--- config.mk ---
export PLATFORM = asap7
export DESIGN_NAME = motoro3_speed_ramp
export DESIGN_NICKNAME = d
export VERILOG_FILES = /design/src/rtl/motoro3_speed_ramp.sv
export SDC_FILE = /design/constraint.sdc
export NUM_CORES = 1
export LEC_CHECK = 0
export CORE_MARGIN = 1
export CORE_UTILIZATION = 58
export CORNER = TC
export DETAILED_ROUTE_END_ITERATION = 6
export DONT_BUFFER_PORTS = 1
export PLACE_DENSITY = 0.79
export SKIP_CTS_REPAIR_TIMING = 1
export SYNTH_ARGS = -nofsm -noshare
export SYNTH_HDL_FRONTEND = slang
export SYNTH_SLANG_ARGS = --single-unit
--- constraint.sdc ---
# times in ps, capacitances in fF
create_clock -name clk -period 490 [get_ports clk]
set_input_delay 24.5 -clock clk [delete_from_list [all_inputs] [get_ports clk]]
set_output_delay 24.5 -clock clk [all_outputs]
set_load 10 [all_outputs]
--- src/rtl/motoro3_speed_ramp.sv ---
// motoro3_speed_ramp: soft-start/soft-stop speed sequencer (align, ramp, run, ramp-down)
// feeding m3start/m3freq of the 3-phase commutation state machine.
module motoro3_speed_ramp #(
  parameter int TICK_DIV    = 10000,
  parameter int STEP_INC    = 1,
  parameter int FREQ_MIN    = 10,
  parameter int ALIGN_TICKS = 200
) (
  input  logic       clk,
  input  logic       nRst,
  input  logic       cmdRun,
  input  logic [9:0] cmdFreq,
  input  logic       estop,
  output logic       m3start,
  output logic [9:0] m3freq,
  output logic [2:0] m3state,
  output logic       rampBusy,
  output logic       atSpeed
);
  typedef enum logic [2:0] {IDLE = 3'd0, ALIGN = 3'd1, RAMP = 3'd2, RUN = 3'd3, STOP = 3'd4} state_t;
  localparam logic [13:0] TICK_LAST = 14'(TICK_DIV - 1);
  localparam logic [10:0] STEP      = 11'(STEP_INC);
  localparam logic [9:0]  STEP10    = 10'(STEP_INC);
  localparam logic [9:0]  FMIN      = 10'(FREQ_MIN);
  localparam logic [9:0]  ALIGN_N   = 10'(ALIGN_TICKS);
  state_t      r_state, w_state;
  logic [13:0] r_tcnt, w_tcnt;
  logic [9:0]  r_acnt, w_acnt, r_freq, w_freq;
  logic        r_start, r_busy, r_at;
  logic        w_tick;
  logic [9:0]  w_tgt, w_ramp, w_stop;
  logic [10:0] w_up;
  assign w_tick = r_tcnt == TICK_LAST;
  assign w_tgt  = (cmdFreq < FMIN) ? FMIN : cmdFreq;
  assign w_up   = {1'b0, r_freq} + STEP;
  // Downward steps compare against limit+STEP so the subtraction can never underflow
  assign w_ramp = (r_freq < w_tgt) ? ((w_up >= {1'b0, w_tgt}) ? w_tgt : w_up[9:0])
                : (r_freq > w_tgt) ? (({1'b0, r_freq} >= {1'b0, w_tgt} + STEP) ? r_freq - STEP10 : w_tgt)
                : r_freq;
  assign w_stop = ({1'b0, r_freq} >= {1'b0, FMIN} + STEP) ? r_freq - STEP10 : FMIN;
  always_comb begin
    w_state = r_state;
    w_freq  = r_freq;
    w_acnt  = r_acnt;
    w_tcnt  = w_tick ? '0 : r_tcnt + 14'd1;
    if (estop) begin
      w_state = IDLE;
      w_freq  = '0;
    end else begin
      unique case (r_state)
        IDLE: if (cmdRun) begin
          w_state = ALIGN;
          w_freq  = FMIN;
          w_acnt  = '0;
          w_tcnt  = '0;
        end
        ALIGN: if (!cmdRun) begin
          w_state = IDLE;
          w_freq  = '0;
        end else if (w_tick) begin
          w_acnt  = r_acnt + 10'd1;
          w_state = (r_acnt + 10'd1 == ALIGN_N) ? RAMP : ALIGN;
        end
        RAMP: if (!cmdRun) begin
          w_state = STOP;
        end else if (w_tick) begin
          w_freq  = w_ramp;
          w_state = (w_ramp == w_tgt) ? RUN : RAMP;
        end
        RUN: if (!cmdRun) begin
          w_state = STOP;
        end else if (w_tick && w_tgt != r_freq) begin
          w_state = RAMP;
        end
        STOP: if (cmdRun) begin
          w_state = RAMP;
        end else if (w_tick) begin
          w_state = (r_freq <= FMIN) ? IDLE : STOP;
          w_freq  = (r_freq <= FMIN) ? 10'd0 : w_stop;
        end
        default: begin
          w_state = IDLE;
          w_freq  = '0;
        end
      endcase
    end
  end
  always_ff @(posedge clk or negedge nRst) begin
    if (!nRst) begin
      r_state <= IDLE;
      r_tcnt  <= '0;
      r_acnt  <= '0;
      r_freq  <= '0;
      r_start <= 1'b0;
      r_busy  <= 1'b0;
      r_at    <= 1'b0;
    end else begin
      r_state <= w_state;
      r_tcnt  <= w_tcnt;
      r_acnt  <= w_acnt;
      r_freq  <= w_freq;
      r_start <= w_state != IDLE;
      r_busy  <= w_state == ALIGN || w_state == RAMP || w_state == STOP;
      r_at    <= w_state == RUN;
    end
  end
  assign m3start  = r_start;
  assign m3freq   = r_freq;
  assign m3state  = r_state;
  assign rampBusy = r_busy;
  assign atSpeed  = r_at;
endmodule

### Word level (Yosys, flattened, before mapping)

Cells that the tools add are included.

| storage, ports and cells | value |
|---|---|
| register bits | 40 |
| bits of input ports | 14 |
| output and inout bits | 16 |
| word-level logic and storage cells | 87 |

| operators by class | value |
|---|---|
| add/subtract/negate cells | 5 |
| order comparisons | 7 |
| equality and inequality tests | 22 |
| mux-type cells | 37 |
| bitwise gates (word level) | 1 |
| reductions and logical operators | 8 |

Operators with widths:

| cell | number |
|---|---|
| 2-to-1 mux 10 bit | 17 |
| 2-to-1 mux 14 bit | 4 |
| one-hot mux 10 bit (5 select lines) | 1 |
| 2-to-1 mux 3 bit | 11 |
| adder 10 x 1 -> 11 bit (second input constant) | 2 |
| one-hot mux 10 bit (2 select lines) | 1 |
| inequality test 3 bit (second input constant) | 6 |
| one-hot mux 3 bit (5 select lines) | 1 |
| adder 14 x 1 -> 14 bit (second input constant) | 1 |
| equality test 14 bit (second input constant) | 1 |
| equality test 3 x 2 -> 1 bit (second input constant) | 4 |
| greater-or-equal comparator 10 x 11 -> 1 bit | 1 |
| greater-or-equal comparator 11 x 10 -> 1 bit | 1 |
| adder 10 x 1 -> 10 bit (second input constant) | 1 |
| equality test 10 bit | 1 |
| equality test 10 x 8 -> 1 bit (second input constant) | 1 |
| greater-or-equal comparator 10 x 4 -> 1 bit (second input constant) | 1 |
| greater-than comparator 10 bit | 1 |
| <= comparator 10 x 4 -> 1 bit (second input constant) | 1 |
| less-than comparator 10 bit | 1 |
| less-than comparator 10 x 4 -> 1 bit (second input constant) | 1 |
| inequality test 10 bit | 1 |
| subtractor 10 x 1 -> 10 bit (second input constant) | 1 |
| inequality test 2 bit (second input constant) | 4 |
| 12 further kinds | 15 |

### Longest topological paths before layout

Gate-level depths: netlist of the first run.

| logic depth | value |
|---|---|
| word-level depth | 16 |
| mapped depth | 17 |
| mapped depth without buffers | 14 |

### Least setup slack after synthesis of the first run

Ideal clock, no wire load.

| timing | value |
|---|---|
| path kind | register to register |
| start | register r_freq[3] (netlist: m3freq[3]) |
| end | register r_state[0] (netlist: m3state[0]) |
| library setup time | 18.6 ps |
| data arrival time | 505.8 ps |
| required time | 471.4 ps |
| setup slack | -34.5 ps |
| cell stages (with the launch flop) | 17 |
| path buffers | 2 |
| period minus slack after synthesis | 524.5 ps |
| path through | DFFASRHQNx1 BUFx2 OR4x1 OR3x1 INVx1 FAx1 INVx1 OA211x2 AND4x1 AND4x1 AO221x1 BUFx6f OR3x1 AND5x1 AND5x1 AO21x2 AND2x4 |

| on the way | value |
|---|---|
| cells in the longest elaborated chain, start to end | 10 |
| elaborated cells between the ends (all ways) | 20 |
| those cells by class | 2 x add/sub; 4 x order compare; 2 x eq/ne; 11 x mux; 1 x reduce/logical |

Ends and longest elaborated chain:

| what | line | RTL |
|---|---|---|
| start: declaration | 28 | `logic [9:0] r_acnt, w_acnt, r_freq, w_freq;` |
| start signal: assignment | 101 | `r_freq <= w_freq;` |
| adder 10 x 1 -> 11 bit, or another cell as far along | 35 | `assign w_up = {1'b0, r_freq} + STEP;` |
| greater-or-equal comparator 11 x 10 -> 1 bit or 2-to-1 mux 10 bit (tied branches) | 37, 38 |  |
| 2-to-1 mux 10 bit, on equally long branches | 37, 38 |  |
| 2-to-1 mux 10 bit | 37 | `assign w_ramp = (r_freq < w_tgt) ? ((w_up >= {1'b0, w_tgt}) ? w_tgt : w_up[9:0])` |
| equality test 10 bit | 68 | `w_state = (w_ramp == w_tgt) ? RUN : RAMP;` |
| 2-to-1 mux 1 bit | 68 |  |
| 2-to-1 mux 3 bit | 66 | `end else if (w_tick) begin` |
| 2-to-1 mux 3 bit | 64 | `RAMP: if (!cmdRun) begin` |
| one-hot mux 3 bit (5 select lines) (*) | 50 | `unique case (r_state)` |
| 2-to-1 mux 3 bit (*) | 46 | `if (estop) begin` |
| via w_state[0] | 26 | `state_t r_state, w_state;` |
| end signal: assignment | 98 | `r_state <= w_state;` |
| end: declaration | 26 |  |

Mark *: on every way through the listed nets, which the timed path passes. The rest lies on a longest branch.
A chain may end at the register's enable or synchronous reset.

### Final worst setup path of the first run

| timing | value |
|---|---|
| start | register r_freq[1] (netlist: m3freq[1]) |
| end | register r_at (netlist: atSpeed) |

| on the way | value |
|---|---|
| cells in the longest elaborated chain, start to end | 11 |
| elaborated cells between the ends (all ways) | 25 |
| those cells by class | 2 x add/sub; 5 x order compare; 3 x eq/ne; 14 x mux; 1 x reduce/logical |

Ends and longest elaborated chain:

| what | line | RTL |
|---|---|---|
| adder 10 x 1 -> 11 bit, or another cell as far along | 35 |  |
| greater-or-equal comparator 11 x 10 -> 1 bit or 2-to-1 mux 10 bit (tied branches) | 37, 38 |  |
| 2-to-1 mux 10 bit, on equally long branches | 37, 38 |  |
| 2-to-1 mux 10 bit | 37 |  |
| equality test 10 bit | 68 |  |
| 2-to-1 mux 1 bit | 68 |  |
| 2-to-1 mux 3 bit | 66 |  |
| 2-to-1 mux 3 bit | 64 |  |
| one-hot mux 3 bit (5 select lines) (*) | 50 |  |
| 2-to-1 mux 3 bit (*) | 46 |  |
| equality test 3 x 2 -> 1 bit (*) | 104 | `r_at <= w_state == RUN;` |
| end signal: assignment | 96 | `r_at <= 1'b0;` |
| end signal: assignment | 104 |  |
| end: declaration | 29 | `logic r_start, r_busy, r_at;` |

Every way passes the cells marked *; elsewhere a longest branch is shown, timed or not.

==> summary.md, run 1 <==
| Metric | Value |
|---|---|
| Overall routing resource usage | `10.4%` |
| Synth area leader | `DFFASRHQNx1` |
| Via density | `7.39` |
| Row Count | `37` |
| TritonCTS buffer count | `5` |
| WHS Endpoint | `m3start` |
| Post-route M2 wirelength | `428 um` |
| Gpl congestion | `0.591` |
| Non-filler cells, final | `643` |
| Register Area | `15.2 sq um` |
| Worst setup SP type | `flop` |
| Routed M4 length | `125 um` |
| Worst-Skew Late Latency | `55 ps` |
| Avg Cell Area, Syn | `0.123 sq um` |
| Die ar. | `150 sq um` |
| Share of cells above drive strength 1 | `37.1%` |
| Mapped cell area | `60.7 sq um` |
| Slew at the pin with the worst max-slew slack | `170 ps` |
| Synthesized netlist cell count | `495` |
| Synth Register Bits | `40` |
| Main flop type after synthesis | `DFFASRHQNx1` |
| Worst reg2reg endpoint | `atSpeed` |
| Starting density of the core | `59.9%` |
| CTS sink cnt | `40` |
| Final setup margin | `-32.1 ps` |
| Yosys cell types | `45` |
| Worst Path Arrival | `563 ps` |
| Clock root buffer master | `BUFx2` |
| Setup TNS | `-178 ps` |
| Final count of pins violating max slew | `0` |
| Hold Path Origin | `cmdRun` |
| R2R cell count | `15` |
| Status | `finished, violations left` |
| Post-Route Skew | `5.54 ps` |
| Max H-tree Level | `2` |
| Multi-input gate area | `40.7 sq um` |
| Most area-consuming cells after synthesis | `DFFASRHQNx1, XNOR2x2, AO21x1` |
| Normalized max-slew margin | `47.0%` |
| Fmax | `1.92 GHz` |
| Max-cap viol count | `0` |
| Post-DP HPWL | `1.00 mm` |
| Worst Hold Class | `in -> reg` |
| Asr flop ratio synth | `100%` |
| R2r setup slk | `-32 ps` |
| Setup crit end kind | `flop` |
| Cell count after placement | `627` |
| Layout area overhead | `11.6%` |
| Vias | `4754` |
| Final Hold Vio Count | `0` |
| Setup Viol. Count Final | `9` |
| Fill count | `566` |
| Die X | `12.2 um` |
| Largest net degree at the start of global routing | `41` |
| M3 routed WL | `687 um` |
| Vias in the first global route | `4343` |
| Initial drt markers | `116` |
| Commonest non-fill, non-tap cell in the layout | `BUFx3` |
| Yosys Warn Count | `1` |
| RSZ-0062 raised after global routing | `true` |
| First-pass GRT wire length | `2.04 mm` |
| Power Density | `3850 nW/um^2` |
| Crit Path Category | `reg -> reg` |
| Crit share post-route | `107%` |
| First-pass detailed-route iteration total | `4` |
| Clock-pin slew on the worst setup and hold paths | `36 ps` |
| Most frequent cells in the layout | `BUFx3, INVx1, DFFASRHQNx1, TIEHIx1, AO21x1` |
| Drt drc | `0` |
| Grt total ovfl | `0` |
| Period minus WS final | `522 ps` |
| Die H | `12.2 um` |
| Hold path cells | `4` |
| Leak | `57.1 nW` |
| Ant diodes | `0` |
| Failing checks | `setup timing` |
| PortBufs | `0` |
| IO Count | `30` |
| CP required | `530 ps` |
| Antenna Nets Post-Route | `0` |
| Clk buf depth | `2` |
| CTS tree | `built` |
| NumNets Final | `584` |
| Peak VDD IR | `0.00190 V` |
| WL/cell | `1.96 um` |
| Sequential fraction of the synthesis area | `25.0%` |
| Core ar. | `101 sq um` |
| Worst setup path start | `m3freq[1]` |
| Post-synth top area share | `25.0%` |
| Total routed wirelength | `1.26 mm` |
| R2R Path Start | `m3freq[1]` |
| Worst-path fanout max | `9` |
[area by class of cell]
cell class | count | area share (%)
Clock inverter | 2 | 0.215
Clock buffer | 5 | 0.538
Tap cell | 74 | 3.18
Tie cell | 40 | 2.58
Multi-Input combinational cell | 376 | 60.1
Timing Repair Buffer | 61 | 8.09
Inverter | 45 | 2.93
Sequential cell | 40 | 22.4
[flip-flops by register name, summed over array words and instances (netlist names)]
signal,flops
atSpeed,1
m3freq,10
m3start,1
m3state,3
r_acnt,10
r_tcnt,14
rampBusy,1
[kinds of logic after synthesis]
group / share of synthesized area [%]
AND/OR/NAND/NOR: 29.1
other: 0.0720
AO/OA/AOI/OAI: 27.7
XOR/XNOR: 9.27
buffers and inverters: 7.90
flip-flops: 25.0
adder cells (fa/ha/maj): 0.985
[layer usage]
metal  global-route usage [%]  up-vias  part of all wire, %
M2                       22.8     2603                   34
M4                       1.98       18                  9.9
M7                          0        -                    0
M6                          0        0                    0
M5                       2.10        0                  1.7
M1                          -     1839                    -
M3                       23.2      294                   54
[cells in the mapped netlist (2+ instances only)]
cell type	count
AND5x1	6
OR5x1	2
AND4x1	7
OA211x2	17
OAI21x1	25
OR2x2	19
NOR2x1	19
BUFx2	22
AO221x1	4
NOR3x1	4
AOI22x1	2
BUFx6f	4
XOR2x2	3
OR4x1	10
XNOR2x2	31
AO211x2	2
INVx1	45
BUFx3	6
OAI22x1	6
NAND2x1	33
OR3x2	2
MAJx2	3
AND3x1	24
AO21x1	39
AO32x1	3
NAND3x1	3
DFFASRHQNx1	40
AND2x4	2
AND2x2	23
OR3x1	32
AOI21x1	11
OA22x2	4
OA21x2	30
[metrics by stage]
step / area, sq um / utilization (%) / setup WS [ps] / hold WS (ps) / power [W]
floorplan: 62.5 / - / -27.0 / 3.34 / 0.000203
finish: 67.8 / 66.8 / -32.1 / 5.56 / 0.000261
detailed placement: 66.5 / 65.5 / -21.5 / 4.04 / 0.000216
global placement: 66.5 / 65.5 / -15.4 / 4.19 / 0.000214
CTS: 67.0 / 66.0 / -27.4 / -63.6 / 0.000258
global route: 67.8 / 66.8 / -44.9 / 2.76 / 0.000271
[critical path, cell delays in order, from the launching register on]
cell and delay (ps):
DFFASRHQNx1 68, OR4x1 45, OR3x1 40, INVx2 14
FAx1 42, INVx1 12, OA211x2 29, AND4x1 28
AND4x1 29, AO221x1 34, BUFx6f 24, OR3x1 16
AND5x1 39, AND5x1 39, AO21x2 27, AND2x4 21
[how the worst max path moves through the flow]
stage / end / slack, ps / cells past startpoint
2_1_floorplan: m3state[0] / -27 / 16
4_1_cts: atSpeed / -27 / 15
3_5_place_dp: atSpeed / -22 / 15
6_report: atSpeed / -32 / 15
5_1_grt: atSpeed / -45 / 15
3_3_place_gp: m3state[0] / -15 / 15
[report_power, final]
part | internal [W] | leakage [nW] | switching [W]
clock network | 0.0000121 | 0.495 | 0.0000314
registers | 0.0000837 | 6.02 | 0.0000171
logic | 0.0000605 | 50.6 | 0.0000562
total | 0.000156 | 57.1 | 0.000105
Power figures use the tool's default switching activity.
==> inputs of run 2 (changes only) <==
--- a/config.mk
+++ b/config.mk
@@ -5,7 +5,7 @@
 export SDC_FILE = /design/constraint.sdc
 export NUM_CORES = 1
 export LEC_CHECK = 0
-export CORE_MARGIN = 1
+export CORE_MARGIN = 1.5
 export CORE_UTILIZATION = 58
 export CORNER = TC
 export DETAILED_ROUTE_END_ITERATION = 6
==> run 2 against run 1 <==
Net effect:
- the run still ends with setup timing unresolved
- critical endpoint is now m3state[0]
- cell count up 1.1%
- sequential cell count unchanged
- critical path depth down 1
- clock power up 23%
==> summary.md, run 2 (same netlist as run 1, synthesis figures left out) <==
| Metric | Value |
|---|---|
| Status | `finished, violations left` |
| Failing checks | `setup timing` |
| R2r setup slk | `-29 ps (+3 ps)` |
| Peak VDD IR | `0.00224 V (+18%)` |
| Grt total ovfl | `0 (unchanged)` |
| Post-Route Skew | `5.83 ps (+0.284 ps)` |
| Setup crit end kind | `flop` |
| Worst-path fanout max | `6 (-3)` |
| Placed cell area | `66.8 sq um (+0.57%)` |
| Most frequent cells in the layout | `BUFx3, INVx1, DFFASRHQNx1, TIEHIx1, AO21x1` |
| Total routed wirelength | `1.29 mm (+2.4%)` |
| Gpl congestion | `0.563 (-4.7%)` |
| Clock root buffer master | `BUFx2` |
| Clk buf depth | `2 (unchanged)` |
| Final Total Pwr | `0.000273 W (+4.5%)` |
| Crit Path Category | `reg -> reg` |
| Worst Path Arrival | `560 ps (-3 ps)` |
| WL/cell | `1.99 um (+1.3%)` |
| Die X | `13.2 um (+8.2%)` |
| Via density | `7.41 (+0.25%)` |
| PortBufs | `0 (unchanged)` |
| Vias | `4818 (+1.3%)` |
| Cell count after placement | `632 (+0.80%)` |
| Worst-Skew Late Latency | `55 ps (about the same)` |
| NumNets Final | `590 (+1.0%)` |
| Slew at the pin with the worst max-slew slack | `170 ps (-0.0871 ps)` |
| Fill count | `538 (-4.9%)` |
| Post-DP HPWL | `1.02 mm (+2.0%)` |
| Worst setup SP type | `flop` |
| Largest net degree at the start of global routing | `41 (unchanged)` |
| Fmax | `1.93 GHz (+0.61%)` |
| Non-filler cells, final | `650 (+1.1%)` |
| TritonCTS buffer count | `5 (unchanged)` |
| CTS tree | `built` |
| Setup TNS | `-175 ps (+2.28 ps)` |
| Setup Viol. Count Final | `8 (-1)` |
| Row Count | `37 (unchanged)` |
| Leak | `58.4 nW (+2.3%)` |
| Layout area overhead | `12.9%` |
| Power Density | `3980 nW/um^2 (+3.3%)` |
| Top reg by flops | `r_tcnt` |
| Fin area | `68.6 sq um (+1.2%)` |
| Final Hold Vio Count | `0 (unchanged)` |
| Starting density of the core | `59.5% (-0.32 points)` |
| Register Area | `15.2 sq um (unchanged)` |
| Core ar. | `102 sq um (+0.53%)` |
| First-pass GRT wire length | `2.04 mm (-0.29%)` |
| First-pass detailed-route iteration total | `4 (unchanged)` |
| Antenna Nets Post-Route | `0 (unchanged)` |
| Normalized max-slew margin | `47.0% (about the same)` |
| Share of cells above drive strength 1 | `37.8% (+0.76 points)` |
| Drt drc | `0 (unchanged)` |
| Period minus WS final | `519 ps (-3.16 ps)` |
| Worst Hold Class | `in -> reg` |
| CTS sink cnt | `40 (unchanged)` |
| Commonest non-fill, non-tap cell in the layout | `BUFx3` |
| Overall routing resource usage | `8.58% (-1.8 points)` |
| Multi-input gate area | `40.9 sq um (+0.39%)` |
| Final count of pins violating max slew | `0 (unchanged)` |
| Die ar. | `175 sq um (+17%)` |
| Crit share post-route | `106% (-0.65 points)` |
| Die H | `13.2 um (+8.2%)` |
| RSZ-0062 raised after global routing | `true` |
| Max FFs per register | `14 (unchanged)` |
| Vias in the first global route | `4256 (-2.0%)` |
| Max-cap viol count | `0 (unchanged)` |
| CP required | `531 ps (about the same)` |
| Clock-pin slew on the worst setup and hold paths | `39 ps (+3 ps)` |
| Initial drt markers | `83 (-28%)` |
| Ant diodes | `0 (unchanged)` |
| Final setup margin | `-28.9 ps (+3.16 ps)` |
| Max H-tree Level | `2 (unchanged)` |
| Layout Utilization | `67.3% (+0.45 points)` |
| IO Count | `30 (unchanged)` |
==> run 2: changes by cell type in the layout (fill, tap and decap cells not counted), sizes merged <==
cell and delta:
BUF +6, AO221 +1
==> run 2: area by class of cell <==
| class | count | share of cell area [%] |
|---|---|---|
| flip-flops and latches | 40 | 22.1 |
| tie cells | 40 | 2.55 |
| multi-input cells | 377 | 59.6 |
| repair buffers | 66 | 8.63 |
| clock buffers | 6 | 0.829 |
| well taps | 74 | 3.15 |
| inverters | 45 | 2.89 |
| clock inverters | 2 | 0.234 |
==> run 2: per-layer routing <==
layer	routed length [um]	GRT usage, %	part of all wire [%]
M7	0	0	0
M6	0	0	0
M5	16	1.40	1.2
M4	145	2.12	11
M3	667	18.2	52
M2	462	19.7	36
==> run 2: critical path, stage by stage (launching register included) <==
cell and delay, ps:
DFFASRHQNx1 70, OR4x1 45, OR3x1 38, INVx2 14
FAx1 42, INVx1 12, OA211x2 31, AND4x1 30
AND4x1 33, AO221x2 42, OR3x1 21, AND5x1 37
AND5x1 39, AO21x2 29, AND2x4 20
==> run 2: per-stage QoR <==
step	hold slack, ps	worst slack [ps]
after floorplan	3.34	-27.0
after global placement	4.28	-24.0
final	3.72	-28.9
after global routing	0.995	-37.8
after detailed placement	4.20	-29.7
after CTS	-63.2	-35.6
==> run 2: worst paths after layout <==
| kind | depth (start not counted) | endpoint | from |
|---|---|---|---|
| setup / recovery | 14 | m3state[0] | m3freq[6] |
| hold / removal | 4 | m3start | cmdRun |
| setup reg to reg | 14 | m3state[0] | m3freq[6] |
| hold reg to reg | 1 | r_acnt[9] | r_acnt[9] |
| max in group asynchronous | 2 | r_tcnt[10] | nRst |
| min in group asynchronous | 2 | r_acnt[5] | nRst |
==> run 2: power breakdown <==
| group | internal (W) | switching, W | leakage, nW |
|---|---|---|---|
| Combinational | 0.0000616 | 0.0000571 | 51.6 |
| Sequential | 0.0000836 | 0.0000170 | 6.02 |
| Clock | 0.0000208 | 0.0000327 | 0.827 |
==> inputs of run 3 (changes only) <==
--- a/config.mk
+++ b/config.mk
@@ -10,6 +10,7 @@
 export CORNER = TC
 export DETAILED_ROUTE_END_ITERATION = 6
 export DONT_BUFFER_PORTS = 1
+export GPL_TIMING_DRIVEN = 0
 export PLACE_DENSITY = 0.79
 export SKIP_CTS_REPAIR_TIMING = 1
 export SYNTH_ARGS = -nofsm -noshare
==> run 3 against run 2 <==
Net effect:
- the run still ends with setup timing unresolved
- cell count shrank 3.2%
- sequential cell count is the same
- cell area shrank 2.9%
- clock power grew 0.9%
- setup slack lost 49 ps
- sequential share of layout area grew 0.66 points
- combinational power is essentially flat
- die area is the same
- register-to-register slack lost 49 ps
- sequential power is essentially flat
- first-iteration DRC count shrank 1.2%
- critical path type unchanged
- largest cell class unchanged
- highest routed layer unchanged
==> summary.md, run 3 (same netlist as run 1, synthesis figures left out) <==
| Metric | Value |
|---|---|
| Status | `finished, violations left` |
| Failing checks | `setup timing` |
| NumNets Final | `569 (-3.6%)` |
| Worst-Skew Late Latency | `57 ps (about the same)` |
| Hold Path Origin | `estop` |
| Hold_ws | `1.71 ps (-2.01 ps)` |
| First-pass GRT wire length | `2.10 mm (+3.0%)` |
| Period minus WS final | `568 ps (+48.6 ps)` |
| Starting density of the core | `59.5% (unchanged)` |
| Max FFs per register | `14 (unchanged)` |
| Post-Route Skew | `5.70 ps (-0.123 ps)` |
| Drt drc | `0 (unchanged)` |
| CTS tree | `built` |
| Busiest grt layer | `M2` |
| Crit share post-route | `116% (+9.9 points)` |
| Crit Path Category | `reg -> reg` |
| Gpl congestion | `0.547 (-2.9%)` |
| Max-cap viol count | `0 (unchanged)` |
| Clock root buffer master | `BUFx2` |
| Most frequent cells in the layout | `INVx1, DFFASRHQNx1, TIEHIx1` |
| Antenna Nets Post-Route | `0 (unchanged)` |
| Vias in the first global route | `4290 (+0.80%)` |
| CTS sink cnt | `40 (unchanged)` |
| Non-filler cells, final | `629 (-3.2%)` |
| Worst setup path start | `m3freq[3]` |
| Cell count after placement | `608 (-3.8%)` |
| Layout Utilization | `65.3% (-2.0 points)` |
| Total routed wirelength | `1.31 mm (+1.2%)` |
| CP required | `531 ps (about the same)` |
| Worst setup SP type | `flop` |
| Vias | `4761 (-1.2%)` |
| Worst Hold Class | `in -> reg` |
| Clk buf depth | `2 (unchanged)` |
| Die ar. | `175 sq um (unchanged)` |
| TritonCTS buffer count | `5 (unchanged)` |
| Overall routing resource usage | `8.92% (+0.34 points)` |
| Max H-tree Level | `2 (unchanged)` |
| Power Density | `4060 nW/um^2 (+1.9%)` |
| Setup crit end kind | `flop` |
| Leak | `54.1 nW (-7.5%)` |
| Row Count | `37 (unchanged)` |
| Share of cells above drive strength 1 | `35.3% (-2.5 points)` |
| Clock-pin slew on the worst setup and hold paths | `41 ps (+2 ps)` |
| Ant diodes | `0 (unchanged)` |
| Die H | `13.2 um (unchanged)` |
| M2 Resource Use GR | `20.7% (+0.96 points)` |
| Grt total ovfl | `0 (unchanged)` |
| Core ar. | `102 sq um (unchanged)` |
| Peak VDD IR | `0.00296 V (+32%)` |
| Top reg by flops | `r_tcnt` |
| Largest net degree at the start of global routing | `41 (unchanged)` |
| Final count of pins violating max slew | `0 (unchanged)` |
| R2R Path Start | `m3freq[3]` |
| Post-DP HPWL | `1.03 mm (+0.96%)` |
| M3 usage | `19.0% (+0.76 points)` |
| Worst-path fanout max | `9 (+3)` |
| Normalized max-slew margin | `43.8% (-3.2 points)` |
| Slew at the pin with the worst max-slew slack | `180 ps (+10.4 ps)` |
| M4 Track Usage GR | `1.81% (-0.31 points)` |
| Setup Viol. Count Final | `13 (+5)` |
| First-pass detailed-route iteration total | `4 (unchanged)` |
| Commonest non-fill, non-tap cell in the layout | `INVx1` |
| Fmax | `1.76 GHz (-8.6%)` |
| Final Hold Vio Count | `0 (unchanged)` |
| WL/cell | `2.08 um (+4.6%)` |
| IO Count | `30 (unchanged)` |
| Worst Path Arrival | `608 ps (+49 ps)` |
| Final setup margin | `-77.5 ps (-48.6 ps)` |
| Die X | `13.2 um (unchanged)` |
| Initial drt markers | `82 (-1.2%)` |
| RSZ-0062 raised after global routing | `true` |
| PortBufs | `0 (unchanged)` |
| Via density | `7.57 (+2.1%)` |
| Layout area overhead | `9.65%` |
-- run 3: stage by stage --
stage | instance area, sq um | setup TNS (ps) | power (W) | worst slack [ps]
after global placement | 64.7 | -479 | 0.000212 | -57.2
after floorplan | 62.5 | -126 | 0.000203 | -27.0
after CTS | 65.4 | -650 | 0.000266 | -75.0
after detailed placement | 64.7 | -578 | 0.000214 | -64.5
final | 66.6 | -716 | 0.000270 | -77.5
after global routing | 66.6 | -978 | 0.000280 | -96.6
-- run 3: area by class of cell --
| class | count | area [sq um] |
|---|---|---|
| multi-input combinational | 376 | 40.7 |
| fill | 561 | 35.4 |
| sequential | 40 | 15.2 |
| buffer | 33 | 3.09 |
| tap | 74 | 2.16 |
| inverter | 45 | 1.97 |
| tie | 40 | 1.75 |
| timing repair buffer | 13 | 1.02 |
| clock buffer | 6 | 0.539 |
| clock inverter | 2 | 0.175 |
-- run 3: metal layers --
layer / routed length (um) / up-vias / part of all wire [%]
M7: 0 / - / 0
M6: 0 / 0 / 0
M5: 21 / 0 / 1.6
M4: 135 / 22 / 10
M3: 669 / 272 / 51
M2: 482 / 2657 / 37
M1: - / 1810 / -
-- run 3: path summary, 6_finish.rpt --
kind,endpoint,slack (ps),depth (start not counted)
setup / recovery,atSpeed,-78,16
hold / removal,m3freq[8],2,3
setup reg to reg,atSpeed,-78,16
hold reg to reg,r_acnt[9],58,1
max in group asynchronous,r_tcnt[7],441,2
min in group asynchronous,m3state[1],5,2
-- run 3: worst max-delay path, cell delays in order, from the launching register on --
cell,delay (ps)
DFFASRHQNx1,73
BUFx6f,25
OR4x1,51
OR3x1,38
INVx1,16
FAx1,45
INVx1,14
OA211x2,29
AND4x1,31
AND4x1,30
AO221x1,28
BUFx6f,22
OR3x1,17
AND5x1,39
AND5x1,40
AO21x2,29
AND2x4,21
-- run 3: power breakdown --
part	internal [W]	switching, W
logic	0.0000578	0.0000580
registers	0.0000836	0.0000166
clock network	0.0000194	0.0000346
